===== src/rtl/fact_iter_pkg.sv =====
// fact_iter_pkg: FSM encoding and sizing helpers shared by the factorial engine files.
package fact_iter_pkg;

  typedef enum logic [2:0] {
    ST_IDLE  = 3'd0,
    ST_CHECK = 3'd1,
    ST_MUL   = 3'd2,
    ST_UPD   = 3'd3,
    ST_DONE  = 3'd4,
    ST_ERR   = 3'd5
  } state_t;

  function automatic int cnt_width(input int width);
    return $clog2(width) + 1;
  endfunction

endpackage


===== src/rtl/fact_iter_mul.sv =====
// fact_iter_mul: WIDTH x WIDTH shift-add multiplier, one partial product per cycle.
// done is high during the final step, so prod is complete on the following cycle.
module fact_iter_mul
  import fact_iter_pkg::*;
#(
  parameter int WIDTH = 32
) (
  input  logic               clk,
  input  logic               rst,
  input  logic               start,
  input  logic [WIDTH-1:0]   a,
  input  logic [WIDTH-1:0]   b,
  output logic               done,
  output logic [2*WIDTH-1:0] prod
);

  localparam int CW = cnt_width(WIDTH);
  localparam logic [CW-1:0] LAST_BIT = CW'(WIDTH - 1);
  localparam logic [CW-1:0] BIT_ONE  = {{(CW-1){1'b0}}, 1'b1};

  logic [2*WIDTH-1:0] mcand_r;
  logic [2*WIDTH-1:0] prod_r;
  logic [WIDTH-1:0]   mplier_r;
  logic [CW-1:0]      bitcnt_r;
  logic               run_r;

  // Load operands on start, then consume one multiplier bit per cycle for WIDTH cycles
  always_ff @(posedge clk or posedge rst) begin
    if (rst) begin
      mcand_r  <= {(2*WIDTH){1'b0}};
      prod_r   <= {(2*WIDTH){1'b0}};
      mplier_r <= {WIDTH{1'b0}};
      bitcnt_r <= {CW{1'b0}};
      run_r    <= 1'b0;
    end else if (start) begin
      mcand_r  <= {{WIDTH{1'b0}}, a};
      prod_r   <= {(2*WIDTH){1'b0}};
      mplier_r <= b;
      bitcnt_r <= {CW{1'b0}};
      run_r    <= 1'b1;
    end else if (run_r) begin
      if (mplier_r[0]) begin
        prod_r <= prod_r + mcand_r;
      end
      mcand_r  <= {mcand_r[2*WIDTH-2:0], 1'b0};
      mplier_r <= {1'b0, mplier_r[WIDTH-1:1]};
      bitcnt_r <= bitcnt_r + BIT_ONE;
      run_r    <= (bitcnt_r != LAST_BIT);
    end
  end

  assign done = run_r && (bitcnt_r == LAST_BIT);
  assign prod = prod_r;

endmodule


===== src/rtl/fact_iter.sv =====
// fact_iter: iterative n! engine with go/busy/done/err handshake and true overflow detection.
// Optional abort input is enabled by defining FACT_ITER_ABORT_EN.
module fact_iter
  import fact_iter_pkg::*;
#(
  parameter int WIDTH = 32
) (
  input  logic             clk,
  input  logic             rst,
  input  logic             go,
`ifdef FACT_ITER_ABORT_EN
  input  logic             abort,
`endif
  input  logic [WIDTH-1:0] n,
  output logic             busy,
  output logic             done,
  output logic             err,
  output logic [WIDTH-1:0] nf
);

  localparam logic [WIDTH-1:0] ONE = {{(WIDTH-1){1'b0}}, 1'b1};

  state_t             state_r, state_nx_s;
  logic [WIDTH-1:0]   cnt_r, acc_r, nf_r;
  logic               busy_r, done_r, err_r;
  logic               abort_s, small_s, ovf_s, mul_start_s, mul_done_s;
  logic [2*WIDTH-1:0] prod_s;

`ifdef FACT_ITER_ABORT_EN
  assign abort_s = abort;
`else
  assign abort_s = 1'b0;
`endif

  assign small_s     = (cnt_r <= ONE);
  assign ovf_s       = |prod_s[2*WIDTH-1:WIDTH];
  assign mul_start_s = (state_r == ST_CHECK) && !small_s && !abort_s;

  fact_iter_mul #(.WIDTH(WIDTH)) u_mul (
    .clk   (clk),
    .rst   (rst),
    .start (mul_start_s),
    .a     (acc_r),
    .b     (cnt_r),
    .done  (mul_done_s),
    .prod  (prod_s)
  );

  // Next-state selection; abort wins over any in-flight transition
  always_comb begin
    state_nx_s = state_r;
    case (state_r)
      ST_IDLE, ST_DONE, ST_ERR: begin
        if (go) state_nx_s = ST_CHECK;
        else    state_nx_s = state_r;
      end
      ST_CHECK: begin
        if (abort_s)      state_nx_s = ST_IDLE;
        else if (small_s) state_nx_s = ST_DONE;
        else              state_nx_s = ST_MUL;
      end
      ST_MUL: begin
        if (abort_s)         state_nx_s = ST_IDLE;
        else if (mul_done_s) state_nx_s = ST_UPD;
        else                 state_nx_s = ST_MUL;
      end
      ST_UPD: begin
        if (abort_s)    state_nx_s = ST_IDLE;
        else if (ovf_s) state_nx_s = ST_ERR;
        else            state_nx_s = ST_CHECK;
      end
      default: state_nx_s = ST_IDLE;
    endcase
  end

  // State, iteration registers and registered handshake outputs
  always_ff @(posedge clk or posedge rst) begin
    if (rst) begin
      state_r <= ST_IDLE;
      cnt_r   <= {WIDTH{1'b0}};
      acc_r   <= {WIDTH{1'b0}};
      nf_r    <= {WIDTH{1'b0}};
      busy_r  <= 1'b0;
      done_r  <= 1'b0;
      err_r   <= 1'b0;
    end else begin
      state_r <= state_nx_s;
      busy_r  <= (state_nx_s == ST_CHECK) || (state_nx_s == ST_MUL) || (state_nx_s == ST_UPD);
      case (state_r)
        ST_IDLE, ST_DONE, ST_ERR: begin
          if (go) begin
            cnt_r  <= n;
            acc_r  <= ONE;
            nf_r   <= {WIDTH{1'b0}};
            done_r <= 1'b0;
            err_r  <= 1'b0;
          end
        end
        ST_CHECK: begin
          if (small_s && !abort_s) begin
            nf_r   <= acc_r;
            done_r <= 1'b1;
          end
        end
        ST_UPD: begin
          // nf stays zero on overflow; done/err/nf were already cleared at go
          if (!abort_s) begin
            if (ovf_s) begin
              err_r <= 1'b1;
            end else begin
              acc_r <= prod_s[WIDTH-1:0];
              cnt_r <= cnt_r - ONE;
            end
          end
        end
        default: begin
        end
      endcase
    end
  end

  assign busy = busy_r;
  assign done = done_r;
  assign err  = err_r;
  assign nf   = nf_r;

endmodule


===== config.mk =====
export PLATFORM = ihp-sg13g2
export DESIGN_NAME = fact_iter
export DESIGN_NICKNAME = d
export VERILOG_FILES = /design/src/rtl/fact_iter_pkg.sv /design/src/rtl/fact_iter_mul.sv /design/src/rtl/fact_iter.sv
export SDC_FILE = /design/constraint.sdc
export NUM_CORES = 1
export LEC_CHECK = 0
export BUFFER_PORTS_ARGS = -buffer_cell sg13g2_buf_2
export CAP_MARGIN = 40
export CORE_UTILIZATION = 48
export CTS_BUF_LIST = sg13g2_buf_8
export DETAILED_ROUTE_END_ITERATION = 10
export GPL_ROUTABILITY_DRIVEN = 0
export PLACE_DENSITY = 0.76
export SLEW_MARGIN = 5
export SYNTH_ARGS = -nofsm -noshare
export SYNTH_HDL_FRONTEND = slang
export SYNTH_HIERARCHICAL = 1
export SYNTH_SLANG_ARGS = --single-unit
export TNS_END_PERCENT = 10

===== constraint.sdc =====
create_clock -name clk -period 5.3 [get_ports clk]
set_clock_uncertainty 0.2 [all_clocks]
set_input_delay 0.53 -clock clk [delete_from_list [all_inputs] [get_ports clk]]
set_output_delay 0.53 -clock clk [all_outputs]
set_load 0.02 [all_outputs]

===== ihp-sg13g2_excerpts/config.mk =====
# Excerpt of ihp-sg13g2/config.mk
# The design's config.mk overrides what is set with ?=.
export DONT_USE_CELLS += \
sg13g2_lgcp_1 \
sg13g2_sighold \
sg13g2_slgcp_1 \
sg13g2_dfrbp_2
export IO_PLACER_V ?= Metal2
export IO_PLACER_H ?= Metal3
export MIN_ROUTING_LAYER    ?= Metal2
export MAX_ROUTING_LAYER    ?= Metal5

===== ihp-sg13g2_excerpts/tech.lef =====
# Excerpt of ihp-sg13g2/lef/sg13g2_tech.lef
LAYER Metal2
  TYPE ROUTING ;
  DIRECTION VERTICAL ;
  PITCH 0.48 ;
  WIDTH 0.20 ;
END Metal2
LAYER Metal3
  TYPE ROUTING ;
  DIRECTION HORIZONTAL ;
  PITCH 0.42 ;
  WIDTH 0.20 ;
END Metal3
LAYER Metal4
  TYPE ROUTING ;
  DIRECTION VERTICAL ;
  PITCH 0.48 ;
  WIDTH 0.20 ;
END Metal4
LAYER Metal5
  TYPE ROUTING ;
  DIRECTION HORIZONTAL ;
  PITCH 0.42 ;
  WIDTH 0.20 ;
END Metal5
# Excerpt of ihp-sg13g2/lef/sg13g2_stdcell.lef
SITE CoreSite
  CLASS CORE ;
  SIZE 0.48 BY 3.78 ;
END CoreSite

===== ihp-sg13g2_excerpts/setRC.tcl =====
# Excerpt of ihp-sg13g2/setRC.tcl
# Resistance in kohm and capacitance in pF, per um of wire. Final timing uses extracted values instead.
set_layer_rc -layer Metal2 -resistance 2.53519E-03 -capacitance 1.69121E-04
set_layer_rc -layer Metal3 -resistance 1.54329E-03 -capacitance 1.82832E-04
set_layer_rc -layer Metal4 -resistance 6.31424E-04 -capacitance 1.66454E-04
set_layer_rc -layer Metal5 -resistance 6.84051E-04 -capacitance 8.57431E-05
set_wire_rc -signal -resistance 2.07259E-03 -capacitance 1.73072E-04
set_wire_rc -clock -resistance 2.48603E-03 -capacitance 1.44812E-04

===== ihp-sg13g2_excerpts/cells.lib =====
/* An excerpt, not the whole library; the values are those that the flow read. It holds, for a
   selection of cell families, the type with the most instances after synthesis (run 1). Some cells
   of the worst setup path after synthesis (run 1) are included. Some of that path's arcs have their
   delay table, with only the index points near the path's slews and loads. Of an arc's conditions,
   only those that set its delay on the path are kept. Everything else is left out. */
/* ihp-sg13g2/lib/sg13g2_stdcell_typ_1p20V_25C.lib */
library (sg13g2_stdcell_typ_1p20V_25C) {
  delay_model : table_lookup;
  capacitive_load_unit (1,pf);
  leakage_power_unit : "1pW";
  time_unit : "1ns";
  voltage_unit : "1V";
  input_threshold_pct_fall : 50;
  input_threshold_pct_rise : 50;
  nom_temperature : 25;
  nom_voltage : 1.2;
  output_threshold_pct_fall : 50;
  output_threshold_pct_rise : 50;
  slew_lower_threshold_pct_fall : 20;
  slew_lower_threshold_pct_rise : 20;
  slew_upper_threshold_pct_fall : 80;
  slew_upper_threshold_pct_rise : 80;
  operating_conditions (sg13g2_stdcell_typ_1p20V_25C) {
    process : 1;
    temperature : 25;
    voltage : 1.2;
  }
  lu_table_template (TIMING_DELAY_7x7ds1) {
    variable_1 : input_net_transition;
    variable_2 : total_output_net_capacitance;
  }
  cell (sg13g2_a21o_1) {
    area : 12.7008;
    pin (X) {
      direction : "output";
      function : "((A1*A2)+B1)";
      timing () {
        related_pin : "A1";
        timing_sense : positive_unate;
        timing_type : combinational;
        when : "!B1";
        cell_rise (TIMING_DELAY_7x7ds1) {
          index_1 ("0.0186, 0.0966");
          index_2 ("0.001, 0.0234");
          values ( \
            "0.0807687, 0.15146", \
            "0.116643, 0.187459" \
          );
        }
      }
    }
    pin (A1) {
      direction : "input";
      capacitance : 0.00271758;
      rise_capacitance : 0.00270998;
      fall_capacitance : 0.00272519;
    }
    pin (A2) {
      direction : "input";
      capacitance : 0.00280734;
      rise_capacitance : 0.00285139;
      fall_capacitance : 0.00276328;
    }
    pin (B1) {
      direction : "input";
      capacitance : 0.00263163;
      rise_capacitance : 0.00269596;
      fall_capacitance : 0.00256731;
    }
  }
  cell (sg13g2_buf_4) {
    area : 14.5152;
    pin (X) {
      direction : "output";
      function : "A";
      timing () {
        related_pin : "A";
        timing_sense : positive_unate;
        timing_type : combinational;
        cell_rise (TIMING_DELAY_7x7ds1) {
          index_1 ("0.0186, 0.0966, 0.174");
          index_2 ("0.001, 0.0936, 0.156");
          values ( \
            "0.0708627, 0.146472, 0.190494", \
            "0.112562, 0.189354, 0.233147", \
            "0.142069, 0.221334, 0.264958" \
          );
        }
      }
    }
    pin (A) {
      direction : "input";
      capacitance : 0.00370215;
      rise_capacitance : 0.0038592;
      fall_capacitance : 0.00354511;
    }
  }
  cell (sg13g2_dfrbpq_1) {
    area : 48.9888;
    cell_leakage_power : 510.516;
    pin (Q) {
      direction : "output";
      function : "IQ";
    }
    pin (CLK) {
      direction : "input";
      capacitance : 0.00276968;
      rise_capacitance : 0.00296935;
      fall_capacitance : 0.00253673;
    }
    pin (D) {
      direction : "input";
      capacitance : 0.00141962;
      rise_capacitance : 0.00140953;
      fall_capacitance : 0.00142972;
    }
    pin (RESET_B) {
      direction : "input";
      capacitance : 0.00508666;
      rise_capacitance : 0.00509659;
      fall_capacitance : 0.00507838;
    }
    ff (IQ,IQN) {
      clear : "RESET_B'";
      clocked_on : "CLK";
      next_state : "D";
    }
  }
  cell (sg13g2_nand2_1) {
    area : 7.2576;
    cell_leakage_power : 81.2456;
    pin (Y) {
      direction : "output";
      function : "!(A*B)";
    }
    pin (A) {
      direction : "input";
      capacitance : 0.00288593;
      rise_capacitance : 0.00292764;
      fall_capacitance : 0.00284422;
    }
    pin (B) {
      direction : "input";
      capacitance : 0.00297812;
      rise_capacitance : 0.00309603;
      fall_capacitance : 0.0028602;
    }
  }
  cell (sg13g2_nand3b_1) {
    area : 12.7008;
    pin (Y) {
      direction : "output";
      function : "!(!A_N*B*C)";
      timing () {
        related_pin : "C";
        timing_sense : negative_unate;
        timing_type : combinational;
        cell_fall (TIMING_DELAY_7x7ds1) {
          index_1 ("0.0966, 0.174, 0.3294");
          index_2 ("0.001, 0.0234");
          values ( \
            "0.0852217, 0.226951", \
            "0.10193, 0.253028", \
            "0.125252, 0.297875" \
          );
        }
      }
    }
    pin (A_N) {
      direction : "input";
      capacitance : 0.00222256;
      rise_capacitance : 0.00225252;
      fall_capacitance : 0.00219259;
    }
    pin (B) {
      direction : "input";
      capacitance : 0.00297309;
      rise_capacitance : 0.00307879;
      fall_capacitance : 0.00286738;
    }
    pin (C) {
      direction : "input";
      capacitance : 0.00298984;
      rise_capacitance : 0.00311115;
      fall_capacitance : 0.00286853;
    }
  }
  cell (sg13g2_nor2_1) {
    area : 7.2576;
    cell_leakage_power : 82.9235;
    pin (Y) {
      direction : "output";
      function : "!(A+B)";
    }
    pin (A) {
      direction : "input";
      capacitance : 0.00304068;
      rise_capacitance : 0.00301218;
      fall_capacitance : 0.00306918;
    }
    pin (B) {
      direction : "input";
      capacitance : 0.00291906;
      rise_capacitance : 0.00299277;
      fall_capacitance : 0.00284534;
    }
  }
  cell (sg13g2_o21ai_1) {
    area : 9.072;
    cell_leakage_power : 126.64;
    pin (Y) {
      direction : "output";
      function : "!((A1+A2)*B1)";
      timing () {
        related_pin : "A2";
        timing_sense : negative_unate;
        timing_type : combinational;
        cell_rise (TIMING_DELAY_7x7ds1) {
          index_1 ("0.0186, 0.0966, 0.174");
          index_2 ("0.001, 0.0234, 0.039");
          values ( \
            "0.0584838, 0.216364, 0.323736", \
            "0.0878974, 0.251992, 0.359716", \
            "0.108542, 0.286795, 0.394957" \
          );
        }
      }
    }
    pin (A1) {
      direction : "input";
      capacitance : 0.00337155;
      rise_capacitance : 0.00346418;
      fall_capacitance : 0.00327892;
    }
    pin (A2) {
      direction : "input";
      capacitance : 0.0033406;
      rise_capacitance : 0.00352754;
      fall_capacitance : 0.00315366;
    }
    pin (B1) {
      direction : "input";
      capacitance : 0.00320963;
      rise_capacitance : 0.00329962;
      fall_capacitance : 0.00311964;
    }
  }
}

Use of the excerpt's cells after synthesis (run 1)
{ "synth_cell_usage": {"columns": ["lib_cell", "n", "area_um2"], "rows": [
  ["dfrbpq_1", 269, 13178.0],
  ["nor2_1", 205, 1487.8],
  ["o21ai_1", 181, 1642.0],
  ["nand2_1", 170, 1233.8],
  ["a21o_1", 31, 393.7],
  ["nand3b_1", 19, 241.3],
  ["buf_4", 9, 130.6],
  ["types not in the excerpt (28)", 1157, 12290.6],
  ["total", 2041, 30597.9]
]} }

Worst setup path after synthesis (run 1), arc by arc
No wires, ideal clock.
{ "synth_launch": {"path_kind": "flip-flop to flip-flop", "launch_clock_arrival_ns": 0.0000} }
{ "synth_path_arcs": {"columns": ["lib_cell", "arc", "edge_in_out", "in_slew_ns", "fanout", "load_pF", "arc_delay_ns", "out_arrival_ns"], "rows": [
  ["dfrbpq_1", "CLK -> Q", "rise -> rise", 0.0000, 2, 0.0112, 0.1772, 0.1772],
  ["buf_8", "A -> X", "rise -> rise", 0.0565, 5, 0.0204, 0.0819, 0.2591],
  ["xor2_1", "A -> X", "rise -> rise", 0.0255, 2, 0.0062, 0.1064, 0.3655],
  ["nand4_1", "C -> Y", "rise -> fall", 0.0799, 3, 0.0121, 0.1894, 0.5549],
  ["nor4_2", "A -> Y", "fall -> rise", 0.1700, 1, 0.0031, 0.1653, 0.7202],
  ["nand3b_1", "C -> Y", "rise -> fall", 0.1032, 1, 0.0032, 0.1004, 0.8206],
  ["o21ai_1", "A2 -> Y", "fall -> rise", 0.0599, 1, 0.0039, 0.0946, 0.9152],
  ["buf_4", "A -> X", "rise -> rise", 0.0853, 8, 0.0268, 0.1278, 1.0430],
  ["a21o_1", "A1 -> X", "rise -> rise", 0.0459, 1, 0.0039, 0.1023, 1.1454],
  ["buf_4", "A -> X", "rise -> rise", 0.0341, 5, 0.0143, 0.0901, 1.2354],
  ["a221oi_1", "A1 -> Y", "rise -> fall", 0.0324, 3, 0.0090, 0.0939, 1.3294],
  ["o21ai_1", "A1 -> Y", "fall -> rise", 0.1067, 3, 0.0088, 0.1542, 1.4836],
  ["nand4_1", "B -> Y", "rise -> fall", 0.1274, 3, 0.0087, 0.1696, 1.6532],
  ["nand4_1", "B -> Y", "fall -> rise", 0.1428, 2, 0.0062, 0.0905, 1.7436],
  ["nand4_1", "C -> Y", "rise -> fall", 0.0676, 3, 0.0084, 0.1548, 1.8984],
  ["and4_1", "C -> X", "fall -> fall", 0.1316, 1, 0.0058, 0.1368, 2.0352],
  ["nor4_2", "A -> Y", "fall -> rise", 0.0340, 1, 0.0052, 0.1415, 2.1767],
  ["xor2_1", "B -> X", "rise -> rise", 0.1106, 1, 0.0030, 0.1217, 2.2984],
  ["nor2_1", "B -> Y", "rise -> fall", 0.0549, 1, 0.0014, 0.0331, 2.3314]
]} }
{ "synth_path_end": {"t_arrival_ns": 2.3314, "t_required_ns": 4.9762, "path_slack_ns": 2.6448} }

==> results of run 1 <==
cells in the final DEF (no fill, tap or decap):
cell type	instances
dfrbpq_1	269
nor2_1	205
buf_1	188
o21ai_1	181
nand2_1	170
a21oi_1	157
and2_1	110
xnor2_1	93
inv_1	77
mux2_1	74
buf_2	69
nor3_1	60
nor2b_1	55
a22oi_1	52
buf_8	50
nand2b_1	49
nand3_1	42
nand4_1	39
xor2_1	35
a21o_1	31
or2_1	29
nor4_1	22
a221oi_1	22
nand3b_1	19
or3_1	18
and3_1	15
or4_1	8
nor4_2	7
and4_1	6
nor3_2	3
or2_2	3
nor2_2	1
a21oi_2	1
critical path: cells and delay by family (launching register included):
family | cells | cell delay [ns]
simple gates | 9 | 1.41
flops | 1 | 0.28
compound gates | 4 | 1.02
xor+xnor | 2 | 0.29
kinds of logic after synthesis:
logic type,Yosys count,synth area share (%)
xor+xnor,128,6.07
mux,74,4.39
buf+inv,265,7.31
compound gates,444,14.2
flops,269,43.1
simple gates,861,24.9
per-stage QoR:
step,instance area [um2],util [%],setup WS (ns),hold WS (ns)
after floorplan,30600,-,1.52,0.0656
after global placement,30800,48.9,2.16,0.0903
after detailed placement,30800,48.9,2.05,0.0940
after CTS,32000,50.8,2.02,0.103
after global routing,32000,50.8,1.70,0.109
final,32000,50.8,1.96,0.103
final cells by class:
cell class / count / share of cell area [%]
multi-input cells: 1507 / 47.5
clock buffers: 50 / 3.69
inverters: 77 / 1.31
repair buffers: 257 / 6.23
flip-flops and latches: 269 / 41.2
sequential cells by signal, summed over array words and instances, names as in the netlist, 3 cells and up:
| name | cells |
|---|---|
| nf | 32 |
| u_mul/prod | 64 |
| acc_r | 32 |
| u_mul/mcand_r | 64 |
| u_mul/mplier_r | 32 |
| u_mul/bitcnt_r | 6 |
| state_r | 3 |
| cnt_r | 32 |
worst max-delay path by stage:
stage | start | end | slack [ns] | cells past startpoint
floorplan | rst | u_mul/bitcnt_r[0] | 1.52 | 1
global placement | u_mul/prod[22] | u_mul/prod[63] | 2.16 | 15
detailed placement | u_mul/prod[6] | u_mul/prod[63] | 2.05 | 15
CTS | u_mul/prod[6] | u_mul/prod[63] | 2.02 | 15
global route | u_mul/mcand_r[6] | u_mul/prod[63] | 1.70 | 15
finish | u_mul/prod[22] | u_mul/prod[63] | 1.96 | 15
per-layer routing:
| layer | share of wire, % | wire (um) | up-vias | global-route usage, % |
|---|---|---|---|---|
| Metal4 | 4.3 | 2340 | 15 | 0.197 |
| Metal1 | - | - | 7375 | - |
| Metal5 | 0.14 | 76 | - | 0 |
| Metal3 | 44 | 24000 | 428 | 13.5 |
| Metal2 | 52 | 28300 | 6636 | 21.2 |
power by group:
part	switching [mW]	total [mW]	internal, mW
Combinational	0.819	1.35	0.533
Clock	0.521	1.22	0.694
Sequential	0.228	3.46	3.24
cell usage after synthesis, types with 14 or more instances:
cell type,count
nor2_1,205
dfrbpq_1,269
nand3b_1,19
buf_1,137
a221oi_1,22
nand2b_1,49
and2_1,110
a22oi_1,52
o21ai_1,181
nand4_1,39
nand2_1,170
and3_1,15
or3_1,18
or2_1,29
nand3_1,42
mux2_1,74
xnor2_1,93
nor4_1,22
a21o_1,31
a21oi_1,157
inv_1,77
nor2b_1,55
xor2_1,35
buf_2,25
nor3_1,60
buf_8,14
==> qor.yml, run 1 <==
r2r-end: "u_mul/prod[63]"
yosysTopAreaCell: "dfrbpq_1"
drtAntennaViolNets: 0
postCtsSetupBuffers: 0
antenna_found_initial: 0
boundaryPins: 70
ff_latch_area_um2: 13200
drv_fanout: 0
rows: 66
num_antenna_cells: 0
ys_seq_area_share_pct: 43.1
clkTransAtPathRegs_ns: 0.04
cp_max_fo: 8
nWellTaps: 0
syn_avg_cell_area_um2: 15.0
drc: 0
synth.ff_latch_count: 269
cellLeakagePower_nw: 2100
die_y_um: 287
rrSetupSlack_ns: 1.96
ys_warn_count: 4
cap_viol_max_count: 0
synth_area_leaders: "dfrbpq_1 (43%), o21ai_1 (5.4%), nor2_1 (4.9%)"
totalPowerFinal_mw: 6.03
synth_top_area_share_pct: 43.1
hold_viol_final: 0
wl_per_cell_um: 25.3
overflow: 0
start_kind: "register"
relSlewSlack_pct: 67.1
drv_slew: 0
placed_cells: 2110
cp.required_ns: 5.27
clkSinkCount: 269
grt_pass1_vias: 14100
nNetsFinal: 2190
routed_wl_mm: 54.7
min_to: "done"
outcome: "completed"
hold_path_startpoint: "done"
ir_drop_mv: 4.64
worst_ep_arrival_time_ns: 3.31
ctsHtreeMaxLevel: 3
port_buffers: 69
syn_nets: 2076
critPathMaxStageDelay_ns: 0.35
core-area_um2: 62900
place_hpwl_mm: 41.9
drive_gt1_share_pct: 6.20
rsz0062_at_grt: "false"
max_freq_mhz: 300
clk_latency_ns: 0.29
finalSetupViolCount: 0
drt_iter0_drc: 870
crit_type: "register to register"
firstDrtPassIters: 5
netlist_area_um2: 30600
post-route-period-util_pct: 63.0
multi_input_area_um2: 15200
min_path_cells: 2
ys.flop_type: "dfrbpq_1"
p_per_area_nw_per_um2: 189
fillers: 3523
rr_worst_depth: 15
yosysUniqueCellTypes: 35
tightest_slew_ns: 0.825
grt.total_usage_pct: 8.56
clock_path_buffers: 3
end_kind: "register"
die_x_um: 287
cts_tree: "built"
postSynthCellCount: 2041
cts_root_buf: "buf_8"
num_vias: 14500
dieArea_um2: 82600
crit_path_cell_trace: "xor2_1 -> nand4_1 -> nor4_2 -> nand3b_1 -> o21ai_1 -> a21o_1 -> a221oi_1 -> o21ai_1 -> nand4_1 -> nand4_1 -> nand4_1 -> and4_1 -> nor4_2 -> xor2_1 -> nor2_1"
period_minus_slack_ns: 3.34
r2r-start: "u_mul/prod[22]"
crit_slowest_cell: "o21ai_1"
holdBufCountCts: 0
instances_no_fill: 2160
areaGrowthSynthToFinish_pct: 4.42
grt_first_pass_wirelength_mm: 88.2
finalSetupTns_ns: 0
cts_buffers: 43
post_cts_resized: 0
start_util_pct: 48.7
grt_max_degree: 9
hold_class: "register to register"
post_drt_via_cell_ratio: 6.69
worst_path_most_repeated_cell: "nand4_1"
(Power assumes the default switching activity.)
==> inputs of run 2 (changes only) <==
--- a/config.mk
+++ b/config.mk
@@ -5,6 +5,7 @@
 export SDC_FILE = /design/constraint.sdc
 export NUM_CORES = 1
 export LEC_CHECK = 0
+export ABC_AREA = 1
 export BUFFER_PORTS_ARGS = -buffer_cell sg13g2_buf_2
 export CAP_MARGIN = 40
 export CORE_UTILIZATION = 48
==> constraint.sdc (replaced) <==
create_clock -name clk -period 3.1 [get_ports clk]
set_clock_uncertainty 0.2 [all_clocks]
set_input_delay 0.31 -clock clk [delete_from_list [all_inputs] [get_ports clk]]
set_output_delay 0.31 -clock clk [all_outputs]
set_load 0.02 [all_outputs]
==> run 2 against run 1 <==
  * The run now ends with negative setup slack unresolved
  * Cell count up 2.9%
  * Critical path depth rose by 27
  * Sequential cell count is the same
  * Worst setup slack worse by 2.0 ns
  * Combinational power up 55%
  * Sequential share of layout area rose by 2.8 points
  * Critical endpoint is now u_mul/prod[61]
  * Highest routed layer is now Metal4
==> qor.yml, run 2 <==
port_buffers: 69
postSynthCellCount: 1998
relSlewSlack_pct: 83.9
end_kind: "register"
yosysUniqueCellTypes: 31
share_seq_of_total_power_pct: 58.5
finalSetupViolCount: 5
routed_wl_mm: 50.8
clkTransAtPathRegs_ns: 0.03
p_sw_mw: 2.61
critPathMaxStageDelay_ns: 0.21
start_kind: "register"
cts_tree: "built"
worst_path_most_repeated_cell: "nand2_2"
grt_first_pass_wirelength_mm: 81.8
post-route-period-util_pct: 101
place_hpwl_mm: 39.2
outcome: "finished, violations left"
netlist_area_um2: 27500
route.metal4.wl_mm: 2.25
rrSetupSlack_ns: -0.04
tightest_slew_ns: 0.404
switching_share_pct: 26.2
p_int_mw: 7.36
drtAntennaViolNets: 0
synth_compound_area_share_pct: 17.1
drv_slew: 0
wl_per_cell_um: 22.8
syn_avg_cell_area_um2: 13.8
boundaryPins: 70
die_x_um: 274
num_antenna_cells: 0
core-area_um2: 56000
areaGrowthSynthToFinish_pct: 8.67
hold_class: "input pin to register"
synth_mux_area_share_pct: 0
holdBufCountCts: 0
nWellTaps: 0
nNetsFinal: 2252
cellLeakagePower_nw: 1770
crit_slowest_cell: "dfrbpq_2"
ys_seq_area_share_pct: 47.9
period_minus_slack_ns: 3.14
cts_root_buf: "buf_8"
fin_ws_ns: -0.0448
die_y_um: 274
cts_buffers: 43
drv_fanout: 0
firstDrtPassIters: 5
synth_top_area_share_pct: 47.9
dieArea_um2: 75300
synth_comb_area_leader: "simple AND/OR/NAND/NOR gates"
drive_gt1_share_pct: 10.5
num_vias: 13600
yosysTopAreaCell: "dfrbpq_1"
drt_iter0_drc: 791
synth_area_leaders: "dfrbpq_1 (48%), o21ai_1 (8.6%), nand2_1 (8.1%)"
synth.ff_latch_count: 269
p_comb_share_pct: 21.0
clk_latency_ns: 0.29
antenna_found_initial: 0
fillers: 3207
max_freq_mhz: 318
synthTopCellsByCount: "nand2_1 (307), inv_1 (305), dfrbpq_1 (269), o21ai_1 (261), nor2_1 (185)"
ctsHtreeMaxLevel: 3
violations: "negative setup slack"
yosys.cell_count.top_type: "nand2_1"
hold_slack_ns: 0.0403
crit_type: "register to register"
grt_pass1_vias: 13400
cp_max_fo: 4
instances_no_fill: 2223
synthXorXnorAreaFrac_pct: 0.896
post_drt_via_cell_ratio: 6.14
synth_simple_gate_area_share_pct: 25.3
p_per_area_nw_per_um2: 333
grt_max_degree: 9
clock_path_buffers: 3
grt.total_usage_pct: 8.63
worst_ep_arrival_time_ns: 3.12
overflow: 0
clkSinkCount: 269
clkPwrFrac_pct: 20.5
placed_cells: 2145
ir_drop_mv: 7.48
cp.required_ns: 3.07
rows: 62
final_cell_mix: "inv_1 (305), nand2_1 (305), dfrbpq_1 (267)"
syn_nets: 2033
drc: 0
hold_viol_final: 0
start_util_pct: 49.1
ys_warn_count: 4
cap_viol_max_count: 0
wl_metal3_mm: 22.2
rsz0062_at_grt: "true"
ys.flop_type: "dfrbpq_1"
wl_metal2_mm: 26.3
[run 2: changes by cell type in the layout (fill, tap and decap cells not counted), sizes merged, moves of 23 or more]
cell   previous run  this run
inv              77       309
and2            110        10
or2              32         0
nor3             63        29
xor2             35         3
nand3            42       114
o21ai           181       261
a21oi           158       135
nand4            39         1
nor4             29         2
mux2             74         0
nand2           170       386
xnor2            93        14
[run 2: logic make-up (layout without fill, tap and decap cells)]
logic type | Yosys count | in the layout
DFF | 269 | 269
AOI/OAI and AO/OA | 491 | 491
and+or+nand+nor | 839 | 839
buffers and inverters | 382 | 607
xor gates and xnor gates | 17 | 17
[run 2: metal layers]
metal,global-route usage [%],vias to the layer above,part of all wire [%]
Metal5,0,-,0
Metal4,0.204,0,4.4
Metal3,13.9,415,44
Metal2,21.1,6110,52
Metal1,-,7116,-
[run 2: power by group through the flow]
stage / Combinational (mW) / Sequential [mW] / Clock, mW
final: 2.09 / 5.83 / 2.04
after global routing: 2.36 / 5.89 / 2.19
after CTS: 2.07 / 5.83 / 2.06
after detailed placement: 2.05 / 5.88 / 0
after global placement: 2.00 / 5.86 / 0
after floorplan: 1.54 / 5.79 / 0
[run 2: worst paths after layout]
check,from,cells past startpoint,end
worst max-delay path,u_mul/mcand_r[1],42,u_mul/prod[61]
worst min-delay path,n[3],3,cnt_r[3]
worst max register to register,u_mul/mcand_r[1],42,u_mul/prod[61]
worst min register to register,u_mul/bitcnt_r[1],2,u_mul/bitcnt_r[1]
max in group asynchronous,rst,6,u_mul/mplier_r[28]
min in group asynchronous,rst,3,u_mul/mplier_r[3]
[run 2: worst max-delay path, delay by kind of cell, from the launching register on]
kind             cells  cell delay (ns)
AND/OR/NAND/NOR     40             2.37
XOR/XNOR             1             0.16
flip-flops           1             0.21
AO/OA/AOI/OAI        1             0.09
[run 2: repair_timing]
action                                  CTS  global route
setup buffers                             3            24
pin swaps                                 2             2
endpoints found under the setup margin    5            17
endpoints found under the hold margin     0             0
resized for setup                         2             7
[run 2: stage by stage]
| stage | worst slack (ns) | area (um2) | power [mW] | utilization [%] | setup TNS [ns] |
|---|---|---|---|---|---|
| after floorplan | 0.336 | 27500 | 7.33 | - | 0 |
| after global placement | 0.0827 | 28500 | 7.86 | 50.9 | 0 |
| after detailed placement | -0.0394 | 28500 | 7.93 | 50.9 | -0.0930 |
| after CTS | 0.00815 | 29700 | 9.96 | 53.0 | 0 |
| after global routing | -0.258 | 29900 | 10.4 | 53.4 | -2.51 |
| final | -0.0448 | 29900 | 9.96 | 53.4 | -0.137 |
[run 2: final cells by class]
| cell class | instances | area [um2] | area share [%] |
|---|---|---|---|
| Clock inverter | 2 | 12.7 | 0.0425 |
| Clock buffer | 49 | 1160 | 3.86 |
| Sequential cell | 269 | 13200 | 44.1 |
| Inverter | 307 | 1680 | 5.62 |
| Multi-Input combinational cell | 1347 | 11900 | 39.9 |
| Timing Repair Buffer | 249 | 1950 | 6.50 |
==> inputs of run 3 (changes only) <==
--- a/config.mk
+++ b/config.mk
@@ -13,6 +13,7 @@
 export DETAILED_ROUTE_END_ITERATION = 10
 export GPL_ROUTABILITY_DRIVEN = 0
 export PLACE_DENSITY = 0.76
+export RECOVER_POWER = 25
 export SLEW_MARGIN = 5
 export SYNTH_ARGS = -nofsm -noshare
 export SYNTH_HDL_FRONTEND = slang
==> run 3 against run 2 <==
  * The flow still finishes with violations (negative setup slack)
  * Sequential cell count unchanged
  * Sequential power barely moved
  * Design area about the same
  * Total power about the same
  * Critical path depth did not move
==> qor.yml, run 3 (synthesis results as in run 2) <==
fin_ws_ns: -0.0439
post_drt_via_cell_ratio: 6.13
clock_path_buffers: 3
rr_worst_depth: 42
num_vias: 13600
finalSetupViolCount: 5
top_usage_layer: "Metal2"
clkSinkCount: 269
num_antenna_cells: 0
overflow: 0
hold_viol_final: 0
rows: 62
min_path_cells: 3
die_y_um: 274
start_kind: "register"
drtAntennaViolNets: 0
clkTransAtPathRegs_ns: 0.03
post-route-period-util_pct: 101
end_kind: "register"
worst_path_most_repeated_cell: "nand2_2"
ir_drop_mv: 7.48
rsz0062_at_grt: "true"
drt_iter0_drc: 793
cellLeakagePower_nw: 1770
final_cell_mix: "inv_1 (306), nand2_1 (305), dfrbpq_1 (267)"
cts_buffers: 43
antenna_found_initial: 0
die_x_um: 274
period_minus_slack_ns: 3.14
wl_metal3_mm: 22.2
r2r-end: "u_mul/prod[61]"
cts_tree: "built"
cp_max_fo: 4
instances_no_fill: 2223
min_to: "cnt_r[3]"
dieArea_um2: 75300
cp.required_ns: 3.07
layout_commonest_cell: "inv_1"
grt.metal2_usage_pct: 21.1
tightest_slew_ns: 0.405
firstDrtPassIters: 5
start_util_pct: 49.1
worst_ep_arrival_time_ns: 3.12
holdBufCountCts: 0
use_metal3_pct: 13.9
wl_metal2_mm: 26.3
critPathMaxStageDelay_ns: 0.21
worstPathBufferInverterCount: 0
drc: 0
place_hpwl_mm: 39.2
cap_viol_max_count: 0
hold_class: "input pin to register"
max_freq_mhz: 318
routed_wl_mm: 50.8
grt.total_usage_pct: 8.63
nWellTaps: 0
crit_slowest_cell: "dfrbpq_2"
drive_gt1_share_pct: 10.4
route.metal4.wl_mm: 2.29
clk_latency_ns: 0.29
fillers: 3207
gr-usage-metal4_pct: 0.204
r2r-start: "u_mul/mcand_r[1]"
ctsHtreeMaxLevel: 3
final_util_pct: 53.4
outcome: "finished, violations left"
nNetsFinal: 2252
p_per_area_nw_per_um2: 333
drv_slew: 0
grt_max_degree: 9
grt_first_pass_wirelength_mm: 81.8
placed_cells: 2145
critPathTopFamily: "simple AND/OR/NAND/NOR gates"
relSlewSlack_pct: 83.8
rrSetupSlack_ns: -0.04
grt_pass1_vias: 13400
wl_per_cell_um: 22.8
port_buffers: 69
violations: "negative setup slack"
crit_type: "register to register"
areaGrowthSynthToFinish_pct: 8.65
hold_path_startpoint: "n[3]"
cts_root_buf: "buf_8"
boundaryPins: 70
core-area_um2: 56000
hold_slack_ns: 0.0402
drv_fanout: 0
-- run 3: changes by cell type in the layout (fill, tap and decap cells not counted) --
cell,change
buf_1,+2
buf_2,-2
inv_1,+1
inv_2,-1
-- run 3: through the flow --
step | total power [mW] | worst slack [ns] | area, um2 | TNS [ns]
2_1_floorplan | 7.33 | 0.336 | 27500 | 0
6_report | 9.96 | -0.0439 | 29900 | -0.134
3_3_place_gp | 7.86 | 0.0827 | 28500 | 0
4_1_cts | 9.96 | 0.00815 | 29700 | 0
5_1_grt | 10.4 | -0.258 | 29900 | -2.51
3_5_place_dp | 7.93 | -0.0394 | 28500 | -0.0930
-- run 3: repair_timing --
action                                  in CTS  in global routing
gates resized for setup                      2                  7
pin swaps                                    2                  2
setup buffers                                3                 24
endpoints found under the setup margin       5                 17
-- run 3: worst max path at each step --
stage                     startpoint             end  slack [ns]  cells past startpoint
finish              u_mul/mcand_r[1]  u_mul/prod[61]       -0.04                     42
global route        u_mul/mcand_r[1]  u_mul/prod[60]       -0.26                     40
CTS                 u_mul/mcand_r[0]  u_mul/prod[62]       0.008                     43
detailed placement  u_mul/mcand_r[1]  u_mul/prod[60]       -0.04                     40
global placement    u_mul/mcand_r[1]  u_mul/prod[60]        0.08                     40
floorplan           u_mul/mcand_r[1]  u_mul/prod[60]        0.34                     40
-- run 3: final cells by class --
class	count	area, um2	share of cell area [%]
Inverter	307	1680	5.61
Clock buffer	49	1160	3.86
Multi-Input combinational cell	1347	11900	39.9
Clock inverter	2	12.7	0.0425
Sequential cell	269	13200	44.1
Timing Repair Buffer	249	1940	6.49
-- run 3: power by group --
group	switching, mW	internal, mW	total (mW)
Clock	0.872	1.17	2.04
Sequential	0.309	5.52	5.83
Combinational	1.42	0.668	2.09
-- run 3: worst min-delay path: stages --
cell     delay [ns]
buf_2          0.06
a21oi_1        0.07
o21ai_1        0.05
-- run 3: layer usage --
layer / share of wire [%] / up-vias
Metal5: 0 / -
Metal1: - / 7117
Metal4: 4.5 / 0
Metal3: 44 / 415
Metal2: 52 / 6106
